===== src/rtl/lru_set_controller_if.sv =====
// rtl/lru_set_controller_if.sv - access and response channels of the LRU set controller
interface lru_set_controller_if #(
  parameter int SET_W = 3
);
  logic [1:0]       acc_valid;
  logic [1:0]       acc_ready;
  logic [SET_W-1:0] acc_set0;
  logic [SET_W-1:0] acc_set1;
  logic [1:0]       acc_hit;
  logic [1:0]       acc_hit_way;
  logic             resp_valid;
  logic             resp_ready;
  logic             resp_id;
  logic             resp_way;

  modport master (
    output acc_valid, acc_set0, acc_set1, acc_hit, acc_hit_way, resp_ready,
    input  acc_ready, resp_valid, resp_id, resp_way
  );

  modport slave (
    input  acc_valid, acc_set0, acc_set1, acc_hit, acc_hit_way, resp_ready,
    output acc_ready, resp_valid, resp_id, resp_way
  );
endinterface


===== src/rtl/lru_set_controller.sv =====
// rtl/lru_set_controller.sv - per-set 2-bit LRU table with two-requester round-robin access and flush
module lru_set_controller #(
  parameter int SET_W = 3
) (
  input  logic                 clk,
  input  logic                 rst_n,
  lru_set_controller_if.slave  bus,
  input  logic                 flush_req,
  output logic                 flush_busy,
  output logic                 flush_done,
  output logic                 err_lru
);
  localparam int NUM_SETS = 1 << SET_W;

  typedef enum logic [1:0] {
    IDLE  = 2'd0,
    RESP  = 2'd1,
    FLUSH = 2'd2
  } state_e;

  state_e                     state_q, state_d;
  logic                       rr_last_q, rr_last_d;
  logic                       id_q, id_d;
  logic [SET_W-1:0]           set_q, set_d;
  logic                       hit_q, hit_d;
  logic                       hit_way_q, hit_way_d;
  logic                       first_q, first_d;
  logic [SET_W-1:0]           cnt_q, cnt_d;
  logic                       flush_done_q, flush_done_d;
  logic [NUM_SETS-1:0][1:0]   lru_q, lru_d;

  logic [1:0]                 grant;
  logic [1:0]                 lru_cur;
  logic                       way_sel;
  logic                       in_resp;

  // Bit i of an entry marks way i as MRU, so the victim is way1 only when way0 is MRU.
  assign lru_cur = lru_q[set_q];
  assign way_sel = hit_q ? hit_way_q : (lru_cur == 2'b01);
  assign in_resp = (state_q == RESP);

  always_comb begin
    state_d      = state_q;
    rr_last_d    = rr_last_q;
    id_d         = id_q;
    set_d        = set_q;
    hit_d        = hit_q;
    hit_way_d    = hit_way_q;
    first_d      = first_q;
    cnt_d        = cnt_q;
    flush_done_d = 1'b0;
    lru_d        = lru_q;
    grant        = 2'b00;

    case (state_q)
      IDLE: begin
        if (flush_req) begin
          state_d = FLUSH;
          cnt_d   = '0;
        end else if (bus.acc_valid != 2'b00) begin
          if (bus.acc_valid == 2'b11) begin
            grant = rr_last_q ? 2'b01 : 2'b10;
          end else begin
            grant = bus.acc_valid;
          end
          id_d      = grant[1];
          set_d     = grant[1] ? bus.acc_set1 : bus.acc_set0;
          hit_d     = bus.acc_hit[grant[1]];
          hit_way_d = bus.acc_hit_way[grant[1]];
          rr_last_d = grant[1];
          first_d   = 1'b1;
          state_d   = RESP;
        end
      end

      RESP: begin
        first_d = 1'b0;
        if (bus.resp_ready) begin
          lru_d[set_q] = way_sel ? 2'b10 : 2'b01;
          state_d      = IDLE;
        end
      end

      FLUSH: begin
        lru_d[cnt_q] = 2'b00;
        cnt_d        = cnt_q + 1'b1;
        if (&cnt_q) begin
          flush_done_d = 1'b1;
          state_d      = IDLE;
        end
      end

      default: begin
        state_d = IDLE;
      end
    endcase
  end

  always_ff @(posedge clk or negedge rst_n) begin
    if (!rst_n) begin
      state_q      <= IDLE;
      rr_last_q    <= 1'b1;
      id_q         <= 1'b0;
      set_q        <= '0;
      hit_q        <= 1'b0;
      hit_way_q    <= 1'b0;
      first_q      <= 1'b0;
      cnt_q        <= '0;
      flush_done_q <= 1'b0;
      lru_q        <= '0;
    end else begin
      state_q      <= state_d;
      rr_last_q    <= rr_last_d;
      id_q         <= id_d;
      set_q        <= set_d;
      hit_q        <= hit_d;
      hit_way_q    <= hit_way_d;
      first_q      <= first_d;
      cnt_q        <= cnt_d;
      flush_done_q <= flush_done_d;
      lru_q        <= lru_d;
    end
  end

  assign bus.acc_ready  = grant;
  assign bus.resp_valid = in_resp;
  assign bus.resp_id    = in_resp & id_q;
  assign bus.resp_way   = in_resp & way_sel;
  assign flush_busy     = (state_q == FLUSH);
  assign flush_done     = flush_done_q;
  // Illegal 11 is only reported on a miss, and only once per response.
  assign err_lru        = in_resp & first_q & ~hit_q & (lru_cur == 2'b11);
endmodule


===== src/flat_wrapper.sv =====
// flat-port wrapper written by rule: the top's interface ports become plain ports
module lru_set_controller_flat 
#(
  parameter int SET_W = 3
)
  (clk, rst_n, flush_req, flush_busy, flush_done, err_lru, bus_acc_valid, bus_acc_set0, bus_acc_set1, bus_acc_hit, bus_acc_hit_way, bus_resp_ready, bus_acc_ready, bus_resp_valid, bus_resp_id, bus_resp_way);
  lru_set_controller_if #(.SET_W(SET_W)) bus_i ();
  input  logic clk;
  input  logic rst_n;
  input  logic flush_req;
  output logic flush_busy;
  output logic flush_done;
  output logic err_lru;
  input wire logic [$bits(bus_i.acc_valid)-1:0] bus_acc_valid;
  input wire logic [$bits(bus_i.acc_set0)-1:0] bus_acc_set0;
  input wire logic [$bits(bus_i.acc_set1)-1:0] bus_acc_set1;
  input wire logic [$bits(bus_i.acc_hit)-1:0] bus_acc_hit;
  input wire logic [$bits(bus_i.acc_hit_way)-1:0] bus_acc_hit_way;
  input wire logic [$bits(bus_i.resp_ready)-1:0] bus_resp_ready;
  output wire logic [$bits(bus_i.acc_ready)-1:0] bus_acc_ready;
  output wire logic [$bits(bus_i.resp_valid)-1:0] bus_resp_valid;
  output wire logic [$bits(bus_i.resp_id)-1:0] bus_resp_id;
  output wire logic [$bits(bus_i.resp_way)-1:0] bus_resp_way;
  assign bus_i.acc_valid = bus_acc_valid;
  assign bus_i.acc_set0 = bus_acc_set0;
  assign bus_i.acc_set1 = bus_acc_set1;
  assign bus_i.acc_hit = bus_acc_hit;
  assign bus_i.acc_hit_way = bus_acc_hit_way;
  assign bus_i.resp_ready = bus_resp_ready;
  assign bus_acc_ready = bus_i.acc_ready;
  assign bus_resp_valid = bus_i.resp_valid;
  assign bus_resp_id = bus_i.resp_id;
  assign bus_resp_way = bus_i.resp_way;
  lru_set_controller #(.SET_W(SET_W)) u_core (.clk(clk), .rst_n(rst_n), .bus(bus_i), .flush_req(flush_req), .flush_busy(flush_busy), .flush_done(flush_done), .err_lru(err_lru));
endmodule

===== config.mk =====
export PLATFORM = ihp-sg13g2
export DESIGN_NAME = lru_set_controller_flat
export DESIGN_NICKNAME = d
export VERILOG_FILES = /design/src/rtl/lru_set_controller_if.sv /design/src/rtl/lru_set_controller.sv /design/src/flat_wrapper.sv
export SDC_FILE = /design/constraint.sdc
export NUM_CORES = 1
export LEC_CHECK = 0
export BUFFER_PORTS_ARGS = -buffer_cell sg13g2_buf_2
export CAP_MARGIN = 20
export CORE_MARGIN = 22
export CORE_UTILIZATION = 55
export CTS_CLUSTER_SIZE = 4
export DETAILED_ROUTE_END_ITERATION = 16
export PLACE_DENSITY = 0.85
export SLEW_MARGIN = 10
export SYNTH_ARGS = -nofsm -noshare
export SYNTH_HDL_FRONTEND = slang
export SYNTH_SLANG_ARGS = --single-unit

===== constraint.sdc =====
create_clock -name clk -period 3.14 [get_ports clk]
set_input_delay 0.314 -clock clk [delete_from_list [all_inputs] [get_ports clk]]
set_output_delay 0.314 -clock clk [all_outputs]
set_load 0.05 [all_outputs]

==> results.md <==
- The run finished with clean final reports.
- The height of the die is 122 µm.
- At the worst endpoint, the required time is 2.83 ns.
- Once detailed placement completed, the half-perimeter wirelength came to 4.85 mm.
- The area share of the leading cell type in the synthesized netlist is 43.6%.
- STA classifies the critical path startpoint as a register.
- In this run the power density over the cells is 397 nW/µm².
- Wire segments on Metal3 add up to 2.68 mm in the final route.
- In the layout the commonest cells are 30 x sg13g2_dfrbpq_1, 23 x sg13g2_buf_2, 22 x sg13g2_o21ai_1.
- Summing the sequential cell areas from Yosys gives 43.6% of the chip area.
- The Metal4 routed wirelength is 281 µm.
- Setup repair after global routing left no endpoint under its margin.
- Sorting the synthesized cells by area gives the leading types as sg13g2_dfrbpq_1 44%, sg13g2_mux2_1 6.5%, sg13g2_o21ai_1 5.9%.
- The overall track demand over capacity in global routing is 6.37%.
- Clock skew on the completed layout was measured at 0.00458 ns.
- The main flop type after synthesis is sg13g2_dfrbpq_1.
- In this run the critical register-to-register path is captured at u_core.lru_q[10]$_DFFE_PN0P_.
- The number of warning messages in the yosys log is 1.
- The worst reg2reg path startpoint is u_core.set_q[2]$_DFFE_PN0P_.
- After clock tree synthesis, the clock-pin slew on the worst setup and hold paths is 0.04 ns.
- VDD sags by at most 2.18 mV.
- Counting distinct cell types in the post-synthesis netlist gives 29.
- The number of remaining DRC errors is 0.
- The number of max-fanout violations in the final report came to 0.
- The final-report hold violation count is 0.
- Signal routing reaches up to Metal4.
- During tapcell insertion the tool placed 0 well taps.
- The worst setup path startpoint is u_core.set_q[2]$_DFFE_PN0P_.
- The average detailed-routed wire length per instance is 25.4 µm.
- The first detailed-routing pass took 4 iterations.
- At the end of the flow, the number of nets in the layout was 259.
- The clock net in this run drives a total of 30 sinks.
- The maximum clock frequency is 504 MHz.
- The standard-cell row count is 20.
- The number of antenna repair diodes is 0.
- In this run the worst path has a maximum fanout of 8.
- After clock tree synthesis, the setup repair step added 0 buffers.
- Data arrives at the worst endpoint at 1.67 ns.
- The quantity of hold-fixing buffers added after cts is 0.
- The transition time at the pin with the least slew margin is 0.442 ns.
- The depth of the most critical reg-to-reg path is 8.
- The die covers 15,000 µm².
- The synthesized cell area is 3370 µm².
- The first global-routing pass estimated 10.0 mm of wire.
- The worst reg-to-reg setup slack is 1.60 ns.
- The area inside the core boundary is 5910 µm².
- The final routed wirelength across all metal layers is 6.17 mm.
- 24 I/O pins were placed.
- Once the floorplan was initialized, standard cells occupied 57.1% of the core.
- For this block, the initial DRC count from the detailed router was 129.
- STA classifies the critical path endpoint as an output pin.
- Of the cells placed in the final design, the portion with a size suffix greater than 1 is 16.5%.
- The clock latency of the later-clocked register in the worst-skew pair is 0.22 ns.
- The wire length on Metal2 is 3.20 mm.
- Entering global routing, the biggest net connects 9 pins.
- The number of nets still failing antenna checks after routing is 0.
- The TritonCTS clock tree is done.
- Dividing the detail-routed via count by the number of cells gives 6.39.
- The max-cap check violation count is 0.
- From left edge to right edge, the die measures 122 µm.
- The cell sitting at the root of the clock tree is a sg13g2_buf_4.
- The via count is 1,552.
- The CTS H-tree depth is 3.
- The leakage power is 161 nW.
- The maximum root-to-sink buffer count is 2.
- Compared with the post-synthesis result, the final layout area differs by 6.67%.
- In this run, CTS created clock tree buffers numbering 9.
- The total of buffers placed on input and output ports is 23.
- The library cell used most frequently in the layout, excluding fill and tap cells, is sg13g2_dfrbpq_1.
- The number of failing setup endpoints in the final timing report is 0.
- The number of antenna violations at the first check in global routing is 0.
- The count of mapped cells out of synthesis is 209.
- The final worst-path cycle share is 63.2%.
- Hold is met by 0.299 ns.
- Global routing finished with a remaining overflow of 0.
- Once the clock tree was built, the resizer swapped 0 gates to a different size.
- The worst hold path begins at bus_acc_set1[1].
- The number of global-route vias before repair came to 1,567.
- The tightest min-delay check is of the in -> reg type.
- Routability-driven placement finished with a final weighted congestion of 0.521.
- The final setup TNS is 0 ns.
- The net count of the mapped netlist is 225.
- In this run the tightest slew margin relative to its limit is 82.4%.
- Subtracting the final worst setup slack from the clock period gives 1.98 ns.
- The cell type contributing the most total cell area after synthesis is sg13g2_dfrbpq_1.
- Averaged over all synthesized cells, the footprint is 16.1 µm².
- The final max-slew violation count was 0.
- The post-synthesis sequential element count is 30.
- The termination of the worst setup path is bus_resp_way.
- The worst setup path category is reg -> out.
-- report_power, final --
part | switching [mW] | internal, mW | total, mW
sequential | 0.0695 | 0.699 | 0.769
combinational | 0.268 | 0.196 | 0.464
clock | 0.0884 | 0.106 | 0.195
total | 0.426 | 1.00 | 1.43
-- cell type report --
class / count / area, µm²
Clock buffer: 9 / 131
Clock inverter: 2 / 10.9
Fill cell: 316 / 2320
Inverter: 10 / 54.4
Multi-Input combinational cell: 157 / 1640
Sequential cell: 30 / 1470
Timing Repair Buffer: 35 / 296
-- critical path, stage by stage, from the launching register on --
cell             delay [ns]
sg13g2_dfrbpq_1        0.21
sg13g2_buf_1           0.18
sg13g2_buf_1           0.21
sg13g2_mux2_2          0.22
sg13g2_a21oi_1         0.09
sg13g2_or2_1           0.16
sg13g2_nand3_1         0.10
sg13g2_a21oi_1         0.10
sg13g2_buf_2           0.17
-- synth_stat cells (3+ instances only) --
cell,count
sg13g2_a21o_1,4
sg13g2_a21oi_1,10
sg13g2_a221oi_1,4
sg13g2_a22oi_1,5
sg13g2_and2_1,7
sg13g2_and3_1,3
sg13g2_buf_1,4
sg13g2_buf_4,3
sg13g2_buf_8,4
sg13g2_dfrbpq_1,30
sg13g2_inv_1,10
sg13g2_mux2_1,12
sg13g2_mux2_2,3
sg13g2_nand2_1,16
sg13g2_nand2b_1,11
sg13g2_nand3_1,14
sg13g2_nand3b_1,3
sg13g2_nor2_1,13
sg13g2_nor2b_1,9
sg13g2_nor3_1,5
sg13g2_nor4_1,4
sg13g2_o21ai_1,22
sg13g2_or2_1,5
-- stage by stage --
step / instances / cell area (µm²) / total power [mW] / worst slack (ns) / util, %
after floorplan: 209 / 3370 / 1.19 / 1.55 / -
after CTS: 243 / 3600 / 1.43 / 1.15 / 60.9
after global routing: 243 / 3600 / 1.51 / 1.02 / 60.9
after detailed placement: 232 / 3460 / 1.23 / 1.42 / 58.5
after global placement: 232 / 3460 / 1.22 / 1.47 / 58.5
final: 243 / 3600 / 1.43 / 1.16 / 60.9
-- cells by family (layout without fill, tap and decap cells) --
group	count (synthesis)	count (layout)	synth area share [%]
AO/OA/AOI/OAI	45	45	13.4
multiplexers	15	15	8.23
flip-flops	30	30	43.6
buffers and inverters	22	56	7.90
AND/OR/NAND/NOR	97	97	26.9
-- worst min path at each step --
stage,to,slack (ns),cells after the start
5_1_grt,u_core.state_q[0]$_DFFE_PN0P_,0.28,2
3_5_place_dp,u_core.cnt_q[1]$_DFFE_PN0P_,0.30,2
2_1_floorplan,u_core.first_q$_DFFE_PN0P_,0.27,2
3_3_place_gp,u_core.first_q$_DFFE_PN0P_,0.29,2
6_report,u_core.set_q[1]$_DFFE_PN0P_,0.30,3
4_1_cts,u_core.state_q[0]$_DFFE_PN0P_,0.28,2
-- routing by layer --
layer   global-route usage [%]  vias to the layer above
Metal1                       -                      826
Metal2                    16.4                      674
Metal3                    9.86                       52
Metal4                       0                        0
Metal5                       0                        -
-- sequential cells by signal (all words and copies together) (netlist names), 2 cells and up --
signal          cells
u_core.lru_q       16
u_core.cnt_q        3
u_core.set_q        3
u_core.state_q      2
(Power assumes the default switching activity.)
